<file path="src/rtl/booth_datapath.sv">
// booth_datapath -- radix-4 Booth multiplier datapath, 8x8 signed -> 16-bit.
//
// This block only holds the datapath. An external controller sequences it
// with one strobe per cycle. The controller uses the Booth recode bits
// (q1, q0, q) and is_count_3 to choose the next strobe.
//
// Ports:
//   clk         rising-edge clock
//   rst         asynchronous active-high reset; clears every register
//   inbus[7:0]  signed operand bus (multiplicand on c0, multiplier on c1)
//   c0          M <= inbus, A <= 0
//   c1          Q <= inbus, Qm1 <= 0, cnt <= 0
//   c2          A <= A +/- op
//   c3          op = 2M instead of M (only with c2)
//   c4          subtract instead of add (only with c2)
//   c5          arithmetic shift right by 2 of {A,Q,Qm1}; cnt++
//   c6          prod <= {A[7:0], Q}
//   q1, q0, q   Q[1], Q[0], Qm1 (Booth recode bits)
//   is_count_3  cnt == 3
//   prod[15:0]  signed product register
//   err         (only with BOOTH_CTRL_CHECK_EN) sticky strobe-protocol error
//
// Optional feature macro: BOOTH_CTRL_CHECK_EN adds the err output and its
// protocol checker. The datapath behaviour is the same with or without it.
// Strobe priority when several are asserted: c0 > c1 > c2 > c5 > c6.

module booth_datapath (
    input  logic               clk,
    input  logic               rst,
    input  logic signed [7:0]  inbus,
    input  logic               c0,
    input  logic               c1,
    input  logic               c2,
    input  logic               c3,
    input  logic               c4,
    input  logic               c5,
    input  logic               c6,
    output logic               q1,
    output logic               q0,
    output logic               q,
    output logic               is_count_3,
    output logic signed [15:0] prod
`ifdef BOOTH_CTRL_CHECK_EN
    ,
    output logic               err
`endif
);

    localparam int DATA_W = 8;
    localparam int ACC_W  = DATA_W + 2;   // headroom for +/-2M without overflow
    localparam int PROD_W = 2 * DATA_W;

    logic signed [ACC_W-1:0]  a_q, a_d;
    logic        [DATA_W-1:0] q_q, q_d;
    logic                     qm1_q, qm1_d;
    logic signed [DATA_W-1:0] m_q, m_d;
    logic        [1:0]        cnt_q, cnt_d;
    logic signed [PROD_W-1:0] prod_q, prod_d;

    // Sign-extended multiplicand, optionally doubled.
    function automatic logic signed [ACC_W-1:0] booth_operand(
        input logic signed [DATA_W-1:0] m,
        input logic                     dbl
    );
        if (dbl) return {m[DATA_W-1], m, 1'b0};
        else     return {{2{m[DATA_W-1]}}, m};
    endfunction

    // Two's-complement add/subtract in ACC_W bits. Operands of at most 2*|M|
    // on an accumulator that has already been shifted cannot overflow.
    function automatic logic signed [ACC_W-1:0] acc_add_sub(
        input logic signed [ACC_W-1:0] acc,
        input logic signed [ACC_W-1:0] op,
        input logic                    sub
    );
        return sub ? (acc - op) : (acc + op);
    endfunction

    always_comb begin
        a_d    = a_q;
        q_d    = q_q;
        qm1_d  = qm1_q;
        m_d    = m_q;
        cnt_d  = cnt_q;
        prod_d = prod_q;
        if (c0) begin
            m_d = inbus;
            a_d = '0;
        end else if (c1) begin
            q_d   = inbus;
            qm1_d = 1'b0;
            cnt_d = 2'd0;
        end else if (c2) begin
            a_d = acc_add_sub(a_q, booth_operand(m_q, c3), c4);
        end else if (c5) begin
            // {A,Q,Qm1} shifts right by 2 arithmetically as one long register.
            qm1_d = q_q[1];
            q_d   = {a_q[1:0], q_q[DATA_W-1:2]};
            a_d   = {a_q[ACC_W-1], a_q[ACC_W-1], a_q[ACC_W-1:2]};
            cnt_d = cnt_q + 2'd1;
        end else if (c6) begin
            prod_d = {a_q[DATA_W-1:0], q_q};
        end
    end

    always_ff @(posedge clk or posedge rst) begin
        if (rst) begin
            a_q    <= '0;
            q_q    <= '0;
            qm1_q  <= 1'b0;
            m_q    <= '0;
            cnt_q  <= 2'd0;
            prod_q <= '0;
        end else begin
            a_q    <= a_d;
            q_q    <= q_d;
            qm1_q  <= qm1_d;
            m_q    <= m_d;
            cnt_q  <= cnt_d;
            prod_q <= prod_d;
        end
    end

    assign q1         = q_q[1];
    assign q0         = q_q[0];
    assign q          = qm1_q;
    assign is_count_3 = (cnt_q == 2'd3);
    assign prod       = prod_q;

`ifdef BOOTH_CTRL_CHECK_EN
    logic err_q, err_d;
    logic multi_strobe;
    logic orphan_mod;
    logic useless_dbl;

    always_comb begin
        multi_strobe = ($countones({c0, c1, c2, c5, c6}) > 1);
        orphan_mod   = (c3 | c4) & ~c2;
        // A 2M step is only meaningful for recodes 011/100; 000 and 111 mean
        // "no operation", so a 2M add there points to a controller bug.
        useless_dbl  = c2 & c3 & (({q_q[1], q_q[0], qm1_q} == 3'b000) ||
                                  ({q_q[1], q_q[0], qm1_q} == 3'b111));
        err_d        = err_q | multi_strobe | orphan_mod | useless_dbl;
    end

    always_ff @(posedge clk or posedge rst) begin
        if (rst) err_q <= 1'b0;
        else     err_q <= err_d;
    end

    assign err = err_q;
`endif

endmodule

</file>
<file path="config.mk">
export PLATFORM = ihp-sg13g2
export DESIGN_NAME = booth_datapath
export DESIGN_NICKNAME = d
export VERILOG_FILES = /design/src/rtl/booth_datapath.sv
export SDC_FILE = /design/constraint.sdc
export NUM_CORES = 1
export LEC_CHECK = 0
export BUFFER_PORTS_ARGS = -buffer_cell sg13g2_buf_4
export CORE_ASPECT_RATIO = 1.5
export CORE_MARGIN = 20
export CORE_UTILIZATION = 53
export DETAILED_ROUTE_END_ITERATION = 8
export GPL_ROUTABILITY_DRIVEN = 1
export GPL_TIMING_DRIVEN = 0
export PLACE_DENSITY = 0.78
export SYNTH_ARGS = -nofsm -noshare
export SYNTH_HDL_FRONTEND = slang
export SYNTH_SLANG_ARGS = --single-unit
</file>
<file path="constraint.sdc">
create_clock -name clk -period 1.8 [get_ports clk]
set_clock_uncertainty 0.05 [all_clocks]
set_input_delay 0.18 -clock clk [delete_from_list [all_inputs] [get_ports clk]]
set_output_delay 0.18 -clock clk [all_outputs]
set_load 0.005 [all_outputs]
</file>
* Word level (Yosys, flattened, before mapping)
Cells that the tools add are included.
Widths: inputs -> output; s select.
** Word-level totals
- Register bits after elaboration :: 45
- Input bits :: 17
- Word-level logic and storage cells :: 42
** Operators by class
- Add/subtract/negate cells :: 3
- Eq/ne operators :: 3
- Muxes and demuxes :: 18
- Bitwise logic cells :: 4
- Reductions and logical operators :: 7
** Operator list (number)
- $mux 10 :: 7
- $mux 8 :: 4
- $add 10x10->10 :: 1
- $sub 10x10->10 :: 1
- $mux 9 :: 1
- $mux 2 :: 3
- $reduce_and 5->1 :: 1
- $ne 2x2->1 const B :: 2
- $not 1->1 :: 4
- $reduce_and 2->1 :: 2
- $reduce_bool 2->1 :: 2
- $mux 1 :: 3
- $reduce_and 3->1 :: 1
- $reduce_bool 3->1 :: 1
- $add 2x1->2 const B :: 1
- $eq 2x2->1 const B :: 1

* Depth between registers and ports, before layout
Gate-level depths: netlist (run 1).
- Word-level depth :: 9
- Depth in mapped cells :: 14
- Depth with buffers taken out :: 11

* Worst setup path after synthesis (run 1)
Ideal clock, no wire load.
- Path type :: register to register
- Start point :: register m_q[1]
- End point :: register a_q[9]
- Setup time :: 0.133 ns
- Arrival time :: 1.755 ns
- Required time :: 1.617 ns
- Setup slack :: -0.138 ns
- Stages on the path, launching flop included :: 14
- Path buffers :: 2
- Cell sequence :: dfrbpq_1 -> buf_16 -> or4_1 -> buf_4 -> a22oi_1 -> o21ai_1 -> o21ai_1 -> nand3_1 -> o21ai_1 -> nor4_1 -> nor4_2 -> nand3_1 -> mux2_1 -> nand4_1
** Between the ends
- Cells in the longest elaborated chain, start to end :: 9
- Elaborated cells on any way between the ends :: 10
- Those cells by class :: add/sub (2); mux (8)
** RTL lines
- start: declaration :: line 56 : logic signed [DATA_W-1:0] m_q, m_d;
- start signal: assignment :: line 118 : m_q <= m_d;
- $mux 8 * :: line 65 : if (dbl) return {m[DATA_W-1], m, 1'b0};
- $mux 10 * :: line 93 : end else if (c2) begin
- $mux 10 * :: line 89 : end else if (c1) begin
- $mux 10 * :: line 86 : if (c0) begin
- $add 10x10->10 / $sub 10x10->10 (equally long branches) :: line 76 : return sub ? (acc - op) : (acc + op);
- $mux 10 * :: line 76
- $mux 10 * :: line 93
- $mux 10 * :: line 89
- $mux 10 * :: line 86
- end signal: assignment :: line 108 : a_q <= '0;
- end signal: assignment :: line 115 : a_q <= a_d;
- end: declaration :: line 53 : logic signed [ACC_W-1:0] a_q, a_d;
Every way passes the cells marked *; elsewhere a longest branch is shown, timed or not. The select of a mux whose other input is x is not followed.
A chain may end at the register's enable or synchronous reset.

* Worst setup path after layout (run 1)
- Start point :: register m_q[0]
- End point :: register a_q[7]
Same word-level chain as after synthesis.

==> results of run 1 <==
[critical path: stages, from the launching register on]
cell	delay (ps)
dfrbpq_2	200
buf_8	80
buf_16	70
nor3_2	120
a21oi_1	80
a21o_1	130
a221oi_1	170
buf_2	120
nand3_1	100
o21ai_1	140
buf_2	150
o21ai_1	90
a21oi_2	110
xnor2_1	140
mux2_1	190
nand2b_1	80
[kinds of logic after synthesis]
logic type                Yosys count  synth area share
AOI/OAI and AO/OA                  89             0.165
xor gates and xnor gates           10            0.0280
buffers and inverters              33            0.0655
and+or+nand+nor                   131             0.221
muxes                              27            0.0946
DFF                                45             0.426
[per-stage QoR]
stage	cells	TNS (ps)	worst slack (ps)	power, uW
after global routing	444	-2210	-439	2900
after CTS	437	-787	-231	2750
after floorplan	335	-199	-117	2010
after global placement	369	-1260	-399	2240
after detailed placement	396	-3330	-772	2270
final	444	-1330	-322	2790
[timing repair]
action	4_1_cts	5_1_grt
setup buffers	26	8
pin swaps	26	17
endpoints found under the setup margin	6	7
gates resized for setup	17	11
[cell type report]
class,count,area share
Sequential cell,45,0.344
Buffer,19,0.0373
Multi-Input combinational cell,257,0.422
Inverter,13,0.0116
Timing Repair Buffer,94,0.158
Clock buffer,13,0.0249
Clock inverter,3,0.00254
[cell usage after synthesis (2+ instances only)]
| cell | n | share of area |
|---|---|---|
| xor2_1 | 2 | 0.0056 |
| buf_4 | 6 | 0.017 |
| nand3b_1 | 2 | 0.0049 |
| nand2_1 | 21 | 0.029 |
| nor3_1 | 13 | 0.023 |
| a21oi_1 | 34 | 0.060 |
| nand3_1 | 8 | 0.014 |
| nor4_1 | 5 | 0.011 |
| nand4_1 | 3 | 0.0063 |
| a221oi_1 | 3 | 0.0084 |
| xnor2_1 | 8 | 0.022 |
| o21ai_1 | 39 | 0.068 |
| nand2b_1 | 6 | 0.011 |
| buf_8 | 2 | 0.0091 |
| buf_1 | 10 | 0.014 |
| and2_1 | 6 | 0.011 |
| a22oi_1 | 9 | 0.019 |
| nor2_1 | 37 | 0.052 |
| inv_1 | 12 | 0.013 |
| nor2b_1 | 20 | 0.035 |
| a21o_1 | 4 | 0.0098 |
| or2_1 | 4 | 0.0070 |
| nor3_2 | 2 | 0.0063 |
| mux2_1 | 27 | 0.095 |
| dfrbpq_1 | 45 | 0.43 |
[worst max path at each step]
stage               startpoint      to  cells after the start
floorplan               m_q[1]  a_q[9]                     13
global placement            c3  a_q[9]                     13
detailed placement          c3  a_q[9]                     15
CTS                     m_q[1]  a_q[9]                     14
global route            m_q[0]  a_q[7]                     15
finish                  m_q[0]  a_q[7]                     15
[flip-flops by register name, indices dropped and copies added, names as in the netlist]
signal  count
m_q         8
q_q         8
a_q        10
cnt_q       2
q           1
prod       16
[power by group through the flow]
stage               clock network [uW]  registers (uW)  logic (uW)
finish                             444            1660         685
CTS                                443            1650         652
floorplan                            0            1640         370
detailed placement                   0            1670         603
global route                       487            1670         750
global placement                     0            1670         570
[routing by layer]
| layer | share of wire | GRT usage |
|---|---|---|
| Metal4 | 0.060 | 0.000721 |
| Metal5 | 0 | 0 |
| Metal3 | 0.37 | 0.105 |
| Metal2 | 0.57 | 0.235 |
==> key figures, run 1 <==
Placed design
  • Placed instance area: about 5900 um^2
  • Routability-driven placement congestion ratio: 0.517
  • Half-perimeter wire length after detailed placement: between 8 and 9 mm
  • Count of input and output buffers: 34

Cells and area
  • Area of the multi-input gates: between 2000 and 3000 um^2
  • Util after Layout: 0.683
  • Area occupied by registers: 2210 um^2
  • Final antenna diode count: 0
  • Filler cell count in the final layout: approximately 460
  • Ratio of cells with drive above 1 in the final layout: 0.182
  • Most frequent cells in the layout: buf_1 (62), buf_4 (49), dfrbpq_1 (43), o21ai_1 (39), nor2_1 (36)
  • Leading cell type in the layout, fill and taps excluded: buf_1
  • Area overhead of the layout relative to synthesis: 24.0%
  • Final net count: 456
  • Area of all placed cells without fillers: approximately 6400 um^2

GRT
  • Global-route wire length before repair: about 18 mm
  • Via count of the first global-routing pass: around 2700
  • Largest net degree at the start of global routing: 9
  • Number of antenna violations at the first check in global routing: 0
  • GR Overflow Total: 0
  • Global Route Usage Sum: 0.0815

Yosys
  • Count of yosys warnings during synthesis: 1
  • Syn Nets: 352
  • Leading register cell type out of synthesis: dfrbpq_1
  • Netlist Area Pre-Place: about 5200 um^2
  • Sequential cell area fraction in the yosys report: 0.426
  • Cells after Synth: between 300 and 400
  • Synthesized flop and latch total: between 40 and 50
  • Post-synthesis area per instance: about 15 um^2
  • Count of unique library cells instantiated by Yosys: 32

Job
  • Count of max-cap constraint violations: 0

Floorplanning
  • DIE AREA: about 20000 um^2
  • Die span in x: 121 um
  • Number of standard-cell rows in the floorplan: 31
  • Boundary pin count: 37
  • Core Area: around 9400 um^2
  • Initial standard-cell utilization of the core: 0.551
  • Tap cells: 0
  • Die height: approximately 160 um

Timing
  • Final setup violation count: 6
  • Setup repair after global routing missed its margin: true
  • Ratio of final minimum period to clock period: 1.18
  • Upper clock frequency limit: 471 MHz
  • Final critical delay including setup and external delays: between 2000 and 2500 ps
  • Number of pins with negative max-slew slack in the final report: 0
  • Minimum hold slack: approximately 76 ps
  • Worst setup margin: -322 ps
  • Transition time at the pin with the least slew margin: 269 ps
  • Count of final hold-check violations: 0
  • Worst slew margin relative to its limit: 0.893
  • Number of max-fanout violations in the final report: 0

Pwr
  • Max rail drop VDD: slightly above 9 mV
  • Total power divided by cell area: approximately 430 nW/um^2
  • Switching component of the power: roughly 640 uW
  • Reg power frac: 0.594
  • Cell leakage power: between 0.2 and 0.25 uW
  • Clock share of power: 0.160
  • Pint: around 2100 uW
  • Comb power frac: 0.246
  • Fraction of power spent switching nets: 0.229

CTS
  • CTS tree: done
  • Count of clock tree sinks: between 40 and 50
  • Total CTS buffers: 9
  • H-tree depth: 3
  • Latest clock arrival within the worst-skew pair: 230 ps
  • Hold buffer count at CTS: 0
  • Root buf cell: buf_4
  • Register clock-pin slew on the reported worst setup and hold paths: roughly 50 ps
  • Maximum root-to-sink buffer count: 2

Hold path
  • Hold path start: inbus[4]
  • Min-Delay Path Class: in -> reg
  • Endpoint of the worst hold path: m_q[4]
  • Worst Hold Depth: 3

Run status
  • Failing checks: negative setup slack
  • Status: finished, violations left

Detailed routing
  • Metal4 routed wirelength: about 680 um
  • Routed WL per cell: around 25 um
  • Detailed-routed wire length on Metal3: 4.21 mm
  • Wl on Metal2: between 6 and 7 mm
  • ANT nets after route: 0
  • Detail-routed via count per cell: roughly 6.5
  • Number of remaining DRC errors: 0
  • Final WL: between 10 and 15 mm
  • Via count: ~2900
  • First-pass DRT Iterations: 4
  • Initial DRC count: 212

Setup path
  • Max FO, Critical Path: 6
  • Worst reg2reg setup slack: -320 ps
  • Number of cells on the worst reg-to-reg path: 15
  • Arrival time reported for the critical path endpoint: around 2200 ps
  • Reg-to-Reg End: a_q[7]
  • Data required, critical path: about 1900 ps
  • Critical path class: reg -> reg
  • Startpoint of the lowest-slack register-to-register path: m_q[0]
  • Type of element capturing the critical path: flop
  • Critical path launch point type: flop
No activity file was read; power rests on OpenSTA's default activity.
==> run 2: changes to the inputs <==
- BUFFER_PORTS_ARGS: -buffer_cell sg13g2_buf_4 -> unset
- CORE_UTILIZATION: 53 -> 55
- DONT_BUFFER_PORTS: unset -> 1
- PLACE_DENSITY: 0.78 -> 0.76
==> run 2 against run 1 <==
The flow still finishes with violations (negative setup slack). Sequential share of layout area rose by 3.0 points. Global-route usage is 0.071 points lower. Sequential power is essentially flat. Maximum frequency rose by 0.25%. Core utilization decreased by 2.2 points. Via count down 7.1%. Die area down 2.6%. Final area shrank 8.0%. First-iteration DRC count shrank 2.8%. Combinational power fell by 22%. Flip-flop and latch count is the same. Critical path depth did not move. Critical path type unchanged. Largest cell class unchanged.
==> key figures, run 2 (synthesized netlist as in run 1, its figures left out) <==
Pwr
  • Switching component of the power: 598 uW
  • Pint: a little over 2000 uW
  • Max rail drop VDD: around 7.5 mV
  • Clock share of power: 0.164
  • Total power divided by cell area: between 400 and 500 nW/um^2
  • Reg power frac: 0.633
  • Comb power frac: 0.203
  • Fraction of power spent switching nets: 0.226
  • Cell leakage power: between 0.2 and 0.25 uW
  • Total chip power: 2640 uW

Hold path
  • Min-Delay Path Class: in -> reg
  • Hold path start: inbus[1]
  • Worst Hold Depth: 2

GRT
  • Global-route wire length before repair: about 17 mm
  • GR Overflow Total: 0
  • Largest net degree at the start of global routing: 9
  • Global Route Usage Sum: 0.0807
  • Via count of the first global-routing pass: approximately 2500
  • Number of antenna violations at the first check in global routing: 0

Floorplanning
  • Core Area: slightly below 9000 um^2
  • Number of standard-cell rows in the floorplan: 30
  • DIE AREA: 18900 um^2
  • Tap cells: 0
  • Initial standard-cell utilization of the core: 0.580
  • Die span in x: roughly 120 um
  • Die height: ~160 um
  • Boundary pin count: 37

Setup path
  • Data required, critical path: around 1900 ps
  • Delay contributed by the slowest stage of the critical path: roughly 230 ps
  • Sum of buffers and inverters on the critical path: 4
  • Slowest cell on the critical path: or4_1
  • Most frequent cell on the critical path: o21ai_1
  • Max FO, Critical Path: 6
  • Ordered cell list for the critical path: buf_2 > or4_1 > buf_8 > a22oi_1 > o21ai_1 > o21ai_1 > buf_1 > nand3_1 > o21ai_1 > buf_2 > o21ai_1 > a21oi_2 > xnor2_1 > mux2_1 > nand2b_1
  • Number of stages on the worst setup path: 15
  • Startpoint of the lowest-slack register-to-register path: m_q[0]
  • Critical path launch point type: flop
  • Arrival time reported for the critical path endpoint: around 2200 ps
  • Number of cells on the worst reg-to-reg path: 15
  • Critical path class: reg -> reg
  • Crit path max-delay family: compound AO/OA/AOI/OAI gates
  • Type of element capturing the critical path: flop
  • Crit. Startpoint: m_q[0]

Detailed routing
  • Number of remaining DRC errors: 0
  • Initial DRC count: ~210
  • ANT nets after route: 0
  • First-pass DRT Iterations: 4
  • Final WL: around 11 mm
  • Via count: 2683
  • Routed WL per cell: about 27 um
  • Detail-routed via count per cell: around 6.6

Timing
  • Setup repair after global routing missed its margin: true
  • Worst slew margin relative to its limit: 0.899
  • Transition time at the pin with the least slew margin: around 250 ps
  • Number of max-fanout violations in the final report: 0
  • Final critical delay including setup and external delays: around 2100 ps
  • Upper clock frequency limit: about 470 MHz
  • Ratio of final minimum period to clock period: 1.18
  • Number of pins with negative max-slew slack in the final report: 0
  • Worst setup margin: -317 ps
  • Final setup violation count: 6
  • Count of final hold-check violations: 0

CTS
  • Maximum root-to-sink buffer count: 2
  • Total CTS buffers: 9
  • Root buf cell: buf_4
  • H-tree depth: 3
  • CTS tree: done
  • Count of clock tree sinks: 45
  • Register clock-pin slew on the reported worst setup and hold paths: roughly 50 ps
  • Latest clock arrival within the worst-skew pair: about 230 ps

Placed design
  • Placed instance area: 5370 um^2
  • Routability-driven placement congestion ratio: slightly above 0.5
  • Count of input and output buffers: 0
  • Half-perimeter wire length after detailed placement: 8.16 mm
  • Worst slack, placed: -688 ps

Cells and area
  • Leading cell type in the layout, fill and taps excluded: buf_1
  • Most frequent cells in the layout: buf_1 (53), dfrbpq_1 (42), o21ai_1 (39), nor2_1 (35), a21oi_1 (30)
  • Final net count: roughly 420
  • Filler cell count in the final layout: ~440
  • Reg with most FFs: prod
  • Ratio of cells with drive above 1 in the final layout: 0.133
  • Area of all placed cells without fillers: 5910 um^2
  • Regs by FF count: prod x16, a_q x10
  • Area overhead of the layout relative to synthesis: 14.1%
  • Util after Layout: 0.662
  • Final antenna diode count: 0
  • Number of flip-flops under the largest register name: 16

Run status
  • Failing checks: negative setup slack
  • Status: finished, violations left

Job
  • Count of max-cap constraint violations: 0
[run 2: cell count changes in the layout (fill, tap and decap cells not counted), moves of 2 or more]
cell | before | now
buf_1 | 62 | 53
buf_2 | 8 | 12
buf_8 | 5 | 7
dlygate4sd3_1 | 0 | 2
nor3_1 | 10 | 8
nor3_2 | 5 | 7
buf_4 | 49 | 13
nor4_1 | 2 | 4
nor4_2 | 4 | 2
[run 2: path summary, 6_finish.rpt]
check	to	slack (ps)
max in group asynchronous	a_q[6]	1030
min in group asynchronous	m_q[6]	230
worst min register to register	q_q[3]	270
worst min-delay path	m_q[1]	10
worst max register to register	a_q[7]	-320
worst max-delay path	a_q[7]	-320
[run 2: layer usage]
metal / GRT usage / up-vias / wire (um)
Metal5: 0 / - / 13
Metal4: 0.00442 / 3 / 784
Metal3: 0.103 / 103 / 4030
Metal2: 0.231 / 1234 / 6190
Metal1: - / 1343 / -
[run 2: through the flow]
stage | hold slack (ps) | cells | TNS (ps)
5_1_grt | 4.55 | 406 | -1910
3_3_place_gp | 234 | 335 | -961
3_5_place_dp | 237 | 362 | -2910
2_1_floorplan | 220 | 335 | -199
6_report | 11.9 | 406 | -1150
4_1_cts | 0.643 | 395 | -722
[run 2: final cells by class]
cell class,instances,area [um^2],area share
buffer,19,240,0.0406
clock buffer,13,160,0.0270
clock inverter,3,16.3,0.00276
inverter,13,76.2,0.0129
multi-input combinational,257,2710,0.459
sequential,45,2210,0.374
timing repair buffer,56,495,0.0839
[run 2: power by group through the flow]
stage	Sequential [uW]	Combinational, uW	Clock (uW)
finish	1670	536	434
global route	1690	586	479
CTS	1670	498	438
detailed placement	1690	465	0
global placement	1680	430	0
floorplan	1640	370	0
[run 2: repair_timing]
item | CTS | global route
pin swaps | 22 | 22
hold buffers | 2 | 0
setup endpoints to repair | 6 | 6
setup buffers | 16 | 12
endpoints found under the hold margin | 2 | 0
gates resized for setup | 14 | 21
